[config.mk]
export PLATFORM = asap7
export DESIGN_NAME = mpuf_eval_ctrl
export DESIGN_NICKNAME = d
export VERILOG_FILES = /design/src/rtl/mpuf_eval_ctrl.sv
export SDC_FILE = /design/constraint.sdc
export NUM_CORES = 1
export LEC_CHECK = 0
export ABC_AREA = 1
export BUFFER_PORTS_ARGS = -buffer_cell BUFx2_ASAP7_75t_R
export CORE_MARGIN = 0.5
export CORE_UTILIZATION = 39
export CORNER = TC
export CTS_CLUSTER_SIZE = 14
export DETAILED_ROUTE_END_ITERATION = 10
export GPL_TIMING_DRIVEN = 0
export PLACE_DENSITY = 0.72
export SYNTH_ARGS = -nofsm -noshare
export SYNTH_HDL_FRONTEND = slang
export SYNTH_SLANG_ARGS = --single-unit
[constraint.sdc]
# times in ps, capacitances in fF
create_clock -name clk -period 239 [get_ports clk]
set_clock_uncertainty 20 [all_clocks]
set_input_delay 23.9 -clock clk [delete_from_list [all_inputs] [get_ports clk]]
set_output_delay 23.9 -clock clk [all_outputs]
set_load 0.5 [all_outputs]
[src/rtl/mpuf_eval_ctrl.sv]
// ---------------------------------------------------------------------------
// mpuf_eval_ctrl
//
// Evaluation controller for a multi-lane PUF. For each accepted request it
// latches an optionally masked challenge. It then runs REPS repetitions of
// clear -> settle -> sample and counts the ones seen on every lane. At the
// end it majority-votes each lane and flags any lane whose samples disagreed.
//
// Ports:
//   clk       in   single rising-edge clock
//   clr       in   asynchronous active-low reset
//   start     in   evaluation request, honoured only while idle
//   chal_in   in   [CW] raw challenge
//   mask_en   in   selects chal_in ^ mask instead of chal_in
//   mask      in   [CW] challenge XOR mask
//   busy      out  high in every state except IDLE
//   done      out  one-cycle completion pulse
//   resp      out  [NL] majority-voted response, held until the next vote
//   unstable  out  [NL] lane saw both 0 and 1 across the repetitions
//   puf_clr   out  active-high clear to the PUF lanes
//   puf_chal  out  [CW] challenge presented to the lanes
//   puf_resp  in   [NL] raw lane outputs
// ---------------------------------------------------------------------------
module mpuf_eval_ctrl #(
  parameter int CW     = 32,
  parameter int NL     = 32,
  parameter int CLRW   = 2,
  parameter int SETTLE = 4,
  parameter int REPS   = 5
) (
  input  logic          clk,
  input  logic          clr,
  input  logic          start,
  input  logic [CW-1:0] chal_in,
  input  logic          mask_en,
  input  logic [CW-1:0] mask,
  output logic          busy,
  output logic          done,
  output logic [NL-1:0] resp,
  output logic [NL-1:0] unstable,
  output logic          puf_clr,
  output logic [CW-1:0] puf_chal,
  input  logic [NL-1:0] puf_resp
);

  // An even repetition count has no strict majority, and zero-length
  // clear or settle phases would collapse the timing.
  if ((REPS < 1) || ((REPS % 2) == 0) || (CLRW < 1) || (SETTLE < 1)) begin : g_bad_params
    $fatal(1, "mpuf_eval_ctrl: REPS must be odd and >=1, CLRW and SETTLE must be >=1");
  end

  localparam logic [2:0] S_IDLE   = 3'd0;
  localparam logic [2:0] S_CLEAR  = 3'd1;
  localparam logic [2:0] S_SETTLE = 3'd2;
  localparam logic [2:0] S_SAMPLE = 3'd3;
  localparam logic [2:0] S_VOTE   = 3'd4;
  localparam logic [2:0] S_DONE   = 3'd5;

  // One phase counter is shared by CLEAR and SETTLE, so it is sized for
  // the longer of the two.
  localparam int PMAX = (CLRW > SETTLE) ? CLRW : SETTLE;
  localparam int PW   = $clog2(PMAX + 1);
  localparam int RW   = $clog2(REPS + 1);
  localparam int CNTW = $clog2(REPS + 1);

  localparam logic [PW-1:0]   CLR_LAST = PW'(CLRW - 1);
  localparam logic [PW-1:0]   SET_LAST = PW'(SETTLE - 1);
  localparam logic [RW-1:0]   REP_LAST = RW'(REPS - 1);
  localparam logic [CNTW-1:0] HALF     = CNTW'(REPS / 2);
  localparam logic [CNTW-1:0] FULL     = CNTW'(REPS);

  logic [2:0]      state;
  logic [PW-1:0]   phase_cnt;
  logic [RW-1:0]   rep_cnt;
  logic [CNTW-1:0] lane_cnt [NL];

  logic accept;
  assign accept = (state == S_IDLE) && start;

  // Status outputs are decoded straight from the state. The state register
  // resets to IDLE, so all three of them are low during reset.
  assign busy    = (state != S_IDLE);
  assign done    = (state == S_DONE);
  assign puf_clr = (state == S_CLEAR);

  // Sequencer: the phase counter times CLEAR and SETTLE, and the repetition
  // counter decides after each SAMPLE whether to loop or to vote.
  always_ff @(posedge clk or negedge clr) begin
    if (!clr) begin
      state     <= S_IDLE;
      phase_cnt <= '0;
      rep_cnt   <= '0;
      puf_chal  <= '0;
    end else begin
      case (state)
        S_IDLE: begin
          if (start) begin
            puf_chal  <= mask_en ? (chal_in ^ mask) : chal_in;
            phase_cnt <= '0;
            rep_cnt   <= '0;
            state     <= S_CLEAR;
          end
        end
        S_CLEAR: begin
          if (phase_cnt == CLR_LAST) begin
            phase_cnt <= '0;
            state     <= S_SETTLE;
          end else begin
            phase_cnt <= phase_cnt + PW'(1);
          end
        end
        S_SETTLE: begin
          if (phase_cnt == SET_LAST) begin
            phase_cnt <= '0;
            state     <= S_SAMPLE;
          end else begin
            phase_cnt <= phase_cnt + PW'(1);
          end
        end
        S_SAMPLE: begin
          if (rep_cnt == REP_LAST) begin
            state <= S_VOTE;
          end else begin
            rep_cnt <= rep_cnt + RW'(1);
            state   <= S_CLEAR;
          end
        end
        S_VOTE:  state <= S_DONE;
        S_DONE:  state <= S_IDLE;
        default: state <= S_IDLE;
      endcase
    end
  end

  // Per-lane ones counters. They are cleared on acceptance as well as on
  // reset, so an aborted evaluation can never leak counts into the next one.
  always_ff @(posedge clk or negedge clr) begin
    if (!clr) begin
      for (int i = 0; i < NL; i++) lane_cnt[i] <= '0;
    end else if (accept) begin
      for (int i = 0; i < NL; i++) lane_cnt[i] <= '0;
    end else if (state == S_SAMPLE) begin
      for (int i = 0; i < NL; i++) begin
        if (puf_resp[i]) lane_cnt[i] <= lane_cnt[i] + CNTW'(1);
      end
    end
  end

  // Majority vote and disagreement flags. These are registered once per
  // evaluation and held until the next vote.
  always_ff @(posedge clk or negedge clr) begin
    if (!clr) begin
      resp     <= '0;
      unstable <= '0;
    end else if (state == S_VOTE) begin
      for (int i = 0; i < NL; i++) begin
        resp[i]     <= (lane_cnt[i] > HALF);
        unstable[i] <= (lane_cnt[i] != '0) && (lane_cnt[i] != FULL);
      end
    end
  end

endmodule

# Word-level counts from Yosys, hierarchy flattened
# Index checks and enable logic that the tools add are counted.
[word_totals]
mem_bits_rw = 0
input_bits = 100
rom_bits = 0
register_bits = 201
elab_cells = 333
n_memories = 0
latch_bits = 0
[op_classes]
n_lt_le_gt_ge = 32
bitwise_logic = 1
div_mod_pow = 0
n_addsub = 34
shifts = 0
n_eq_ne = 44
multipliers = 0
n_reduce_logical = 138
muxes = 46
[op_table]
columns = ["op", "n"]
rows = [
  ["two-way mux 96 bit", 2],
  ["two-way mux 3 bit", 40],
  ["adder 3 x 1 -> 3 bit, second input constant", 34],
  ["nonzero test 3 bit", 34],
  ["greater-than comparator 3 x 2 -> 1 bit, second input constant", 32],
  ["inequality test 3 bit, second input constant", 32],
  ["AND reduction 2 bit", 34],
  ["nonzero test 2 bit", 34],
  ["logical AND 1 bit", 33],
  ["two-way mux 32 bit", 1],
  ["XOR 32 bit", 1],
  ["one-hot mux 3 bit (5 select lines)", 1],
  ["== test 3 x 2 -> 1 bit, second input constant", 3],
  ["== test 3 bit, second input constant", 3],
  ["one-hot mux 3 bit (3 select lines)", 1],
  ["== test 3 x 1 -> 1 bit, second input constant", 2],
  ["inequality test 2 bit, second input constant", 3],
  ["one-hot mux 3 bit (2 select lines)", 1],
  ["AND reduction 3 bit", 2],
  ["logical NOT 3 bit", 1],
  ["inequality test 2 x 1 -> 1 bit, second input constant", 1],
]

# Depth between registers and ports, before layout
# Gate-level depths: netlist of the first run.
[logic_depth]
depth_word = 4
depth_mapped = 7

# Least setup slack after synthesis of the first run
# Ideal clock, no wire load.
[synth_path]
path_type = "register -> register"
start = "register state[0]"
end = "register lane_cnt[0] in the netlist's numbering"
setup_slack_ps = -21.5
setup_ps = 26.6
stages_incl_launch_ff = 8
t_arrival_ps = 213.9
path_buffers = 3
required_ps = 192.4
period_less_slack_ps = 260.5
path_cell_list = "DFFASRHQNx1 > BUFx3 > AND2x4 > NAND3x2 > BUFx3 > BUFx12f > OAI21x1 > AOI21x1"
[synth_between]
elab_chain_len = 4
[synth_lines]
columns = ["item", "line", "rtl"]
rows = [
  ["start: declaration", "72", "logic [2:0] state;"],
  ["start signal: assignment", "90", "state <= S_IDLE;"],
  ["start signal: assignment", "101", "state <= S_CLEAR;"],
  ["start signal: assignment", "107", "state <= S_SETTLE;"],
  ["logical NOT 3 bit", "78", "assign accept = (state == S_IDLE) && start;"],
  ["logical AND 1 bit", "78", ""],
  ["nonzero test 2 bit (no line)", "--", ""],
  ["AND reduction 2 bit (no line)", "--", ""],
  ["end signal: indexed assignment", "144", "if (puf_resp[i]) lane_cnt[i] <= lane_cnt[i] + CNTW'(1);"],
  ["end: declaration", "75", "logic [CNTW-1:0] lane_cnt [NL];"],
]
# Parallel ways exist; a longest one is shown, timed or not.
# A chain may end at the register's enable or synchronous reset.

# Worst setup path in the final report of the first run
[layout_path]
start = "register state[0]"
end = "register lane_cnt[48] in the netlist's numbering"
# The elaborated chain is that of the path after synthesis.

==> metrics.md, run 1 <==
| Metric | Value |
|---|---|
| Core area | `436 um^2` |
| Dpl cells | `roughly 1,800` |
| Clock buffer depth | `3` |
| Num CTS Buffers | `26` |
| Final Wtd Congestion | `roughly 0.54` |
| Layout area overhead | `54.2%` |
| Vias | `14,249` |
| First-pass GRT wire length | `6710 um` |
| Failing checks | `setup timing` |
| Max incr delay on CP | `61 ps` |
| Total die area | `approximately 490 um^2` |
| Post-synthesis cell count | `1,203` |
| Initial core utilization | `approximately 40%` |
| Port-buffer cells | `197` |
| Final hold vios | `0` |
| # IOs | `199` |
| Fillers | `1,895` |
| Initial drt markers | `239` |
| Crit path DAT | `355 ps` |
| GR peak layer | `M2` |
| Crit-path cells | `BUFx6f > BUFx12f > AND2x4 > NAND3x2 > BUFx6f > BUFx12f > BUFx12f > OAI21x1 > AOI21x1` |
| DR vias/cell | `approximately 6.3` |
| Hpwl dp | `around 2500 um` |
| WHS | `approximately 4.3 ps` |
| Fmax | `3.34 GHz` |
| Final net count | `between 2,000 and 2,500` |
| Routed wire length | `4490 um` |
| Gr ovfl total | `0` |
| Hold Path Sink | `lane_cnt[9]$_DFFE_PN0P_` |
| HP Start | `puf_resp[28]` |
| Post-route DRC violation count | `0` |
| RSZ-0062 raised after global routing | `yes` |
| CP max-delay cell | `DFFASRHQNx1` |
| Crit Path Category | `reg2reg` |
| R2R Path Start | `state[0]$_DFFE_PN0P_` |
| Setup tns final | `-8434 ps` |
| Layout Cells excl Fill | `2,268` |
| Share of cells above drive strength 1 | `51.7%` |
| Mapped cell area | `172 um^2` |
| Average cell area after synthesis | `0.143 um^2` |
| Final period utilization | `125%` |
| Global router's overall resource usage | `between 10 and 15%` |
| Root buf cell | `BUFx4` |
| VDD IR max | `11.6 mV` |
| Rows | `77` |
| Hold Path Cell Cnt | `8` |
| FF-to-FF setup slack | `-60 ps` |
| Yosys warns | `1` |
| CP endpoint kind | `flip-flop` |
| M4 global-route usage | `around 2.8%` |
| Startpoint types | `flip-flop` |
| Static Leak | `235 nW` |
| Vias in the first global route | `13,245` |
| Crit path max fanout | `6` |
| Min cycle time layout | `299 ps` |
| Clk sink count | `approximately 200` |
| Sequential area share after synthesis | `~44%` |
| Crit path buffers/inverters | `5` |
| FF+latch area | `76.2 um^2` |
| Worst hold path class | `in2reg` |
| Largest net degree at the start of global routing | `75` |
| Max-slew headroom | `50.9%` |
| Clk slew on worst S/H paths | `16 ps` |
| Final Worst Setup Slack | `-60.3 ps` |
| Synthesis-stage register bit count | `201` |
| Final Max Slew Viols | `0` |
| Delay-heaviest family, CP | `buffers and inverters` |
| Per-cell routed wire length | `1.98 um` |
| CTS tree | `built` |
| Area occupied by multi-input gates | `about 91 um^2` |
| Drt first pass iters | `3` |
| Number of routed nets with antenna violations | `0` |
| Power per Cell Area | `26,100 nW/um^2` |
| M3 Track Usage GR | `23.2%` |
| Worst-Margin Slew | `approximately 160 ps` |
| Finish-stage setup viols | `211` |
| Die width | `22.0 um` |
| Status | `complete, but fails checks` |
| WP data required | `~300 ps` |
| Worst skew pair latency | `98 ps` |
| H-tree level count | `1` |
| Netlist cell types | `24` |
| # diodes | `0` |
| Die height | `between 20 and 25 um` |
| Critical Path Most Common Cell | `BUFx12f` |
| Max Cap Violations | `0` |
| Reg2reg path depth | `9` |
| Grt M2 use | `about a quarter` |
| Reg-to-Reg End | `lane_cnt[48]$_DFFE_PN0P_` |
==> cell families after synthesis <==
family / Yosys count / share of synthesized area (%)
AO/OA/AOI/OAI: 342 / 21.5
XOR/XNOR: 51 / 4.74
AND/OR/NAND/NOR: 380 / 21.8
flip-flops: 201 / 44.2
buffers and inverters: 228 / 7.76
other: 1 / 0.0254
==> cell usage after synthesis <==
library cell / n / area (um^2)
OR2x2: 28 / 2.45
TIEHIx1: 1 / 0.0437
AND3x1: 17 / 1.49
AOI21x1: 96 / 11.2
AND2x4: 1 / 0.146
AO21x1: 54 / 4.72
NOR2x2: 1 / 0.146
XOR2x2: 50 / 8.02
INVx1: 161 / 7.04
NOR2x1: 123 / 10.8
NAND2x1: 89 / 7.79
OR3x1: 15 / 1.31
BUFx12f: 1 / 0.262
OA21x2: 83 / 8.47
BUFx3: 9 / 0.787
OAI21x1: 109 / 12.7
BUFx4f: 4 / 0.467
AND2x2: 51 / 4.46
NAND3x2: 1 / 0.292
BUFx6f: 13 / 1.90
DFFASRHQNx1: 201 / 76.2
NAND3x1: 54 / 8.66
BUFx2: 40 / 2.92
XNOR2x2: 1 / 0.160
==> power breakdown <==
group	switching, mW	internal (mW)
clock	0.362	0.502
sequential	0.291	1.58
combinational	2.00	2.19
total	2.65	4.27
==> registers in the layout (all words and copies together), names as in the netlist <==
name       count
lane_cnt      96
rep_cnt        3
puf_chal      32
unstable      32
phase_cnt      3
resp          32
state          3
==> layout make-up <==
class	count	share of cell area [%]
Inverter	161	2.79
Tap cell	154	1.69
Clock buffer	43	2.42
Multi-Input combinational cell	773	34.4
Timing Repair Buffer	668	22.2
Tie cell	201	3.31
Sequential cell	201	28.7
Clock inverter	1	0.0274
Buffer	66	4.53
==> stage by stage <==
stage / area (um^2) / power, mW / util [%] / setup WS [ps]
after floorplan: 183 / 4.25 / - / -17.9
after global placement: 202 / 4.79 / 46.3 / -192
after detailed placement: 203 / 4.83 / 46.5 / -48.7
after CTS: 249 / 6.29 / 57.2 / -56.0
after global routing: 266 / 7.17 / 61.0 / -67.6
final: 266 / 6.92 / 61.0 / -60.3
==> cell usage in the layout, fill, tap and decap left out, types with 2 or more instances in the layout <==
master,count
XOR2x2,50
AND2x2,45
NAND2x1,81
BUFx4,3
OA21x2,83
BUFx12f,61
NAND2x2,8
BUFx2,460
NAND3x2,50
AND3x4,2
BUFx6f,31
OAI21x1,109
BUFx8,31
INVx5,2
NOR2x1,105
AND3x1,15
NOR2x2,19
TIEHIx1,201
INVx2,18
AOI21x1,96
BUFx24,2
AO21x1,53
OR3x1,15
BUFx10,2
NAND3x1,5
BUFx3,186
DFFASRHQNx1,201
INVx1,141
OR2x2,28
AND2x4,7
==> metal layers <==
metal  vias up  wire length [um]
M1        5364                 -
M2        7883              1570
M3         866              2360
M4         136               443
M5           0               104
M6           0                 0
M7           -                 0
==> what timing repair did <==
item,CTS,global route
endpoints found under the setup margin,265,300
setup buffers,25,86
pin swaps,48,35
cloned,18,12
hold endpoints to repair,262,1
hold buffers,332,1
==> tightest hold or removal path, cell delays in order <==
cell and delay [ps]:
BUFx2 13, BUFx2 16, BUFx2 16, BUFx2 16
BUFx2 18, NAND3x2 13, OAI21x1 14, AOI21x1 7
==> worst max-delay path by stage <==
stage                     slack [ps]  depth (start not counted)                        to            startpoint
after floorplan                  -18                          7  lane_cnt[18]$_DFFE_PN0P_  state[0]$_DFFE_PN0P_
after global placement          -192                          1  puf_chal[23]$_DFFE_PN0P_                   clr
after detailed placement         -49                          7  lane_cnt[78]$_DFFE_PN0P_  state[0]$_DFFE_PN0P_
after CTS                        -56                          5                      done  state[2]$_DFFE_PN0P_
after global routing             -68                          5                      done  state[2]$_DFFE_PN0P_
final                            -60                          9  lane_cnt[48]$_DFFE_PN0P_  state[0]$_DFFE_PN0P_
(Power assumes the default switching activity.)
==> run 2, diff against run 1 <==
--- a/config.mk
+++ b/config.mk
@@ -8,4 +8,5 @@
 export ABC_AREA = 1
 export BUFFER_PORTS_ARGS = -buffer_cell BUFx2_ASAP7_75t_R
+export CORE_ASPECT_RATIO = 0.7
 export CORE_MARGIN = 0.5
 export CORE_UTILIZATION = 39
==> constraint.sdc (replaced) <==
# times in ps, capacitances in fF
create_clock -name clk -period 239 [get_ports clk]
set_clock_uncertainty 20 [all_clocks]
set_input_delay 47.8 -clock clk [delete_from_list [all_inputs] [get_ports clk]]
set_output_delay 47.8 -clock clk [all_outputs]
set_load 0.5 [all_outputs]
==> run 2 against run 1 <==
Against the previous run: the flow finishes with violations (hold timing, setup timing); highest routed layer unchanged; largest cell class unchanged; die area up 0.14%; global-route usage down 1.1 points; critical endpoint is now done; worst setup slack worse by 5.1 ps.
==> metrics.md, run 2 (same netlist as run 1, synthesis figures left out) <==
| Metric | Value |
|---|---|
| Status | `complete, but fails checks` |
| Failing checks | `hold timing, setup timing` |
| Final Cell Area | `246 um^2 (-7.4%)` |
| CTS tree | `built` |
| Vias in the first global route | `11,913 (-10%)` |
| Most frequent cells in the layout | `248 x BUFx2, 201 x DFFASRHQNx1, 201 x TIEHIx1` |
| Crit. Startpoint | `state[2]$_DFFE_PN0P_` |
| Total die area | `486 um^2 (+0.14%)` |
| Vias | `13,143 (-7.8%)` |
| # diodes | `0 (unchanged)` |
| CP max-delay cell | `DFFASRHQNx1` |
| Delay-heaviest family, CP | `buffers and inverters` |
| Setup tns final | `-9828 ps (-1394 ps)` |
| Static Leak | `213 nW (-9.3%)` |
| Crit path to | `done` |
| WHS | `-0.902 ps (-5.23 ps)` |
| Core area | `440 um^2 (+0.95%)` |
| Worst hold path class | `in2async` |
| Min cycle time layout | `304 ps (+5.15 ps)` |
| Fmax | `3.28 GHz (-1.7%)` |
| Global router's overall resource usage | `9.63% (-1.1 points)` |
| Post-route DRC violation count | `0 (unchanged)` |
| Finish-stage setup viols | `300 (+42%)` |
| Crit-path cells | `BUFx6f > BUFx12f > INVx5 > AND3x1 > BUFx3` |
| Crit path DAT | `237 ps (-119 ps)` |
| # IOs | `199 (unchanged)` |
| Final period utilization | `127% (+2.2 points)` |
| R2R Path Start | `state[0]$_DFFE_PN0P_` |
| Clock buffer depth | `3 (unchanged)` |
| Layout area overhead | `42.7%` |
| Largest net degree at the start of global routing | `77 (+2.7%)` |
| Worst-Margin Slew | `161 ps (+3.67 ps)` |
| FF-to-FF setup slack | `-59 ps (about the same)` |
| Crit path max fanout | `3 (-3)` |
| Max Cap Violations | `0 (unchanged)` |
| Startpoint types | `flip-flop` |
| Max incr delay on CP | `60 ps (-2 ps)` |
| Worst skew pair latency | `91 ps (-8 ps)` |
| RSZ-0062 raised after global routing | `yes` |
| Initial drt markers | `256 (+7.1%)` |
| Share of cells above drive strength 1 | `45.3% (-6.4 points)` |
| Reg-to-Reg End | `lane_cnt[21]$_DFFE_PN0P_` |
| Initial core utilization | `39.2% (-0.37 points)` |
| Power per Cell Area | `27,600 nW/um^2 (+5.9%)` |
| Gr ovfl total | `0 (unchanged)` |
| Dpl cell area | `202 um^2 (-0.35%)` |
| Most flops, register | `lane_cnt` |
| Rows | `65 (-16%)` |
| Root buf cell | `BUFx8` |
| H-tree level count | `1 (unchanged)` |
| VDD IR max | `11.4 mV (-2.0%)` |
| Final net count | `1,968 (-10%)` |
| Max reg flops | `96 (unchanged)` |
| Port-buffer cells | `197 (unchanged)` |
| Routed wire length | `4040 um (-9.9%)` |
| First-pass GRT wire length | `5990 um (-11%)` |
| Crit path buffers/inverters | `4 (-1)` |
| Hpwl dp | `2600 um (+3.7%)` |
| WP data required | `171 ps (-124 ps)` |
| Reg2reg path depth | `9 (unchanged)` |
| Clk slew on worst S/H paths | `13 ps (-3 ps)` |
| DR vias/cell | `6.58 (+4.7%)` |
| Drt first pass iters | `4 (+1)` |
| Clk sink count | `201 (unchanged)` |
| Num CTS Buffers | `18 (-31%)` |
| Number of routed nets with antenna violations | `0 (unchanged)` |
| Crit Path Category | `reg2out` |
| Die height | `18.6 um (-16%)` |
| Final Max Slew Viols | `0 (unchanged)` |
| Per-cell routed wire length | `2.02 um (+2.3%)` |
| Final Worst Setup Slack | `-65.4 ps (-5.15 ps)` |
| Die width | `26.1 um (+19%)` |
| Commonest non-fill, non-tap cell in the layout | `BUFx2` |
| Final hold vios | `1 (+1)` |
| Crit path depth | `5 (-4)` |
| CP endpoint kind | `output port` |
| Max-slew headroom | `49.8% (-1.1 points)` |
| Final Wtd Congestion | `0.549 (+1.6%)` |
==> run 2: changes by cell type in the layout (fill, tap and decap cells not counted), sizes merged <==
cell,previous run,this run
BUF,777,530
CKINVDC,0,2
INV,162,161
==> run 2: area by class of cell <==
type,count,area (um^2)
inverters,161,7.41
multi-input cells,773,90.3
well taps,130,3.79
fillers,1942,194
clock buffers,18,5.34
plain buffers,63,10.4
tie cells,201,8.79
clock inverters,2,0.729
flip-flops and latches,201,76.2
repair buffers,449,43.1
==> run 2: worst reg2reg max path: cells and delay by family (launching register included) <==
family | cells | stage delay (ps)
AO/OA/AOI/OAI | 2 | 31
buffers and inverters | 5 | 120
flip-flops | 1 | 61
AND/OR/NAND/NOR | 2 | 44
==> run 2: metal layers <==
metal / vias to the layer above / track usage [%] / wire length, um
M7: - / 0 / 0
M6: 0 / 0 / 0
M5: 0 / 1.83 / 124
M4: 161 / 2.44 / 391
M3: 749 / 19.5 / 1990
M2: 7331 / 23.2 / 1540
M1: 4902 / - / -
==> run 2: worst min-delay path by stage <==
stage | startpoint | end | slack, ps | cells after the start
floorplan | clr | lane_cnt[0]$_DFFE_PN0P_ | 7 | 0
global placement | resp[18]$_DFFE_PN0P_ | resp[18]$_DFFE_PN0P_ | 38 | 1
detailed placement | resp[22]$_DFFE_PN0P_ | resp[22]$_DFFE_PN0P_ | 38 | 1
CTS | mask[2] | puf_chal[2]$_DFFE_PN0P_ | 0.05 | 5
global route | clr | unstable[22]$_DFFE_PN0P_ | 0.3 | 5
finish | clr | unstable[22]$_DFFE_PN0P_ | -0.9 | 5
==> run 2: metrics by stage <==
step / instances / setup WS (ps) / total power [mW] / util, %
3_5_place_dp: 1732 / -52.8 / 4.84 / 45.9
5_1_grt: 1998 / -75.9 / 7.03 / 56.0
4_1_cts: 1906 / -68.4 / 6.12 / 51.9
2_1_floorplan: 1403 / -17.9 / 4.25 / -
3_3_place_gp: 1730 / -221 / 4.79 / 45.7
6_report: 1998 / -65.4 / 6.79 / 56.0
==> run 2: report_power, final <==
part           switching [mW]  internal, mW  total, mW
registers               0.291          1.59       1.88
clock network           0.394         0.481      0.875
logic                    1.94          2.10       4.04
total                    2.62          4.17       6.79
==> run 2: what timing repair did <==
action,in CTS,in global routing
gates cloned,17,10
hold buffers,122,6
setup buffers,17,79
endpoints found under the setup margin,300,300
pin swaps,3,85
endpoints found under the hold margin,208,10
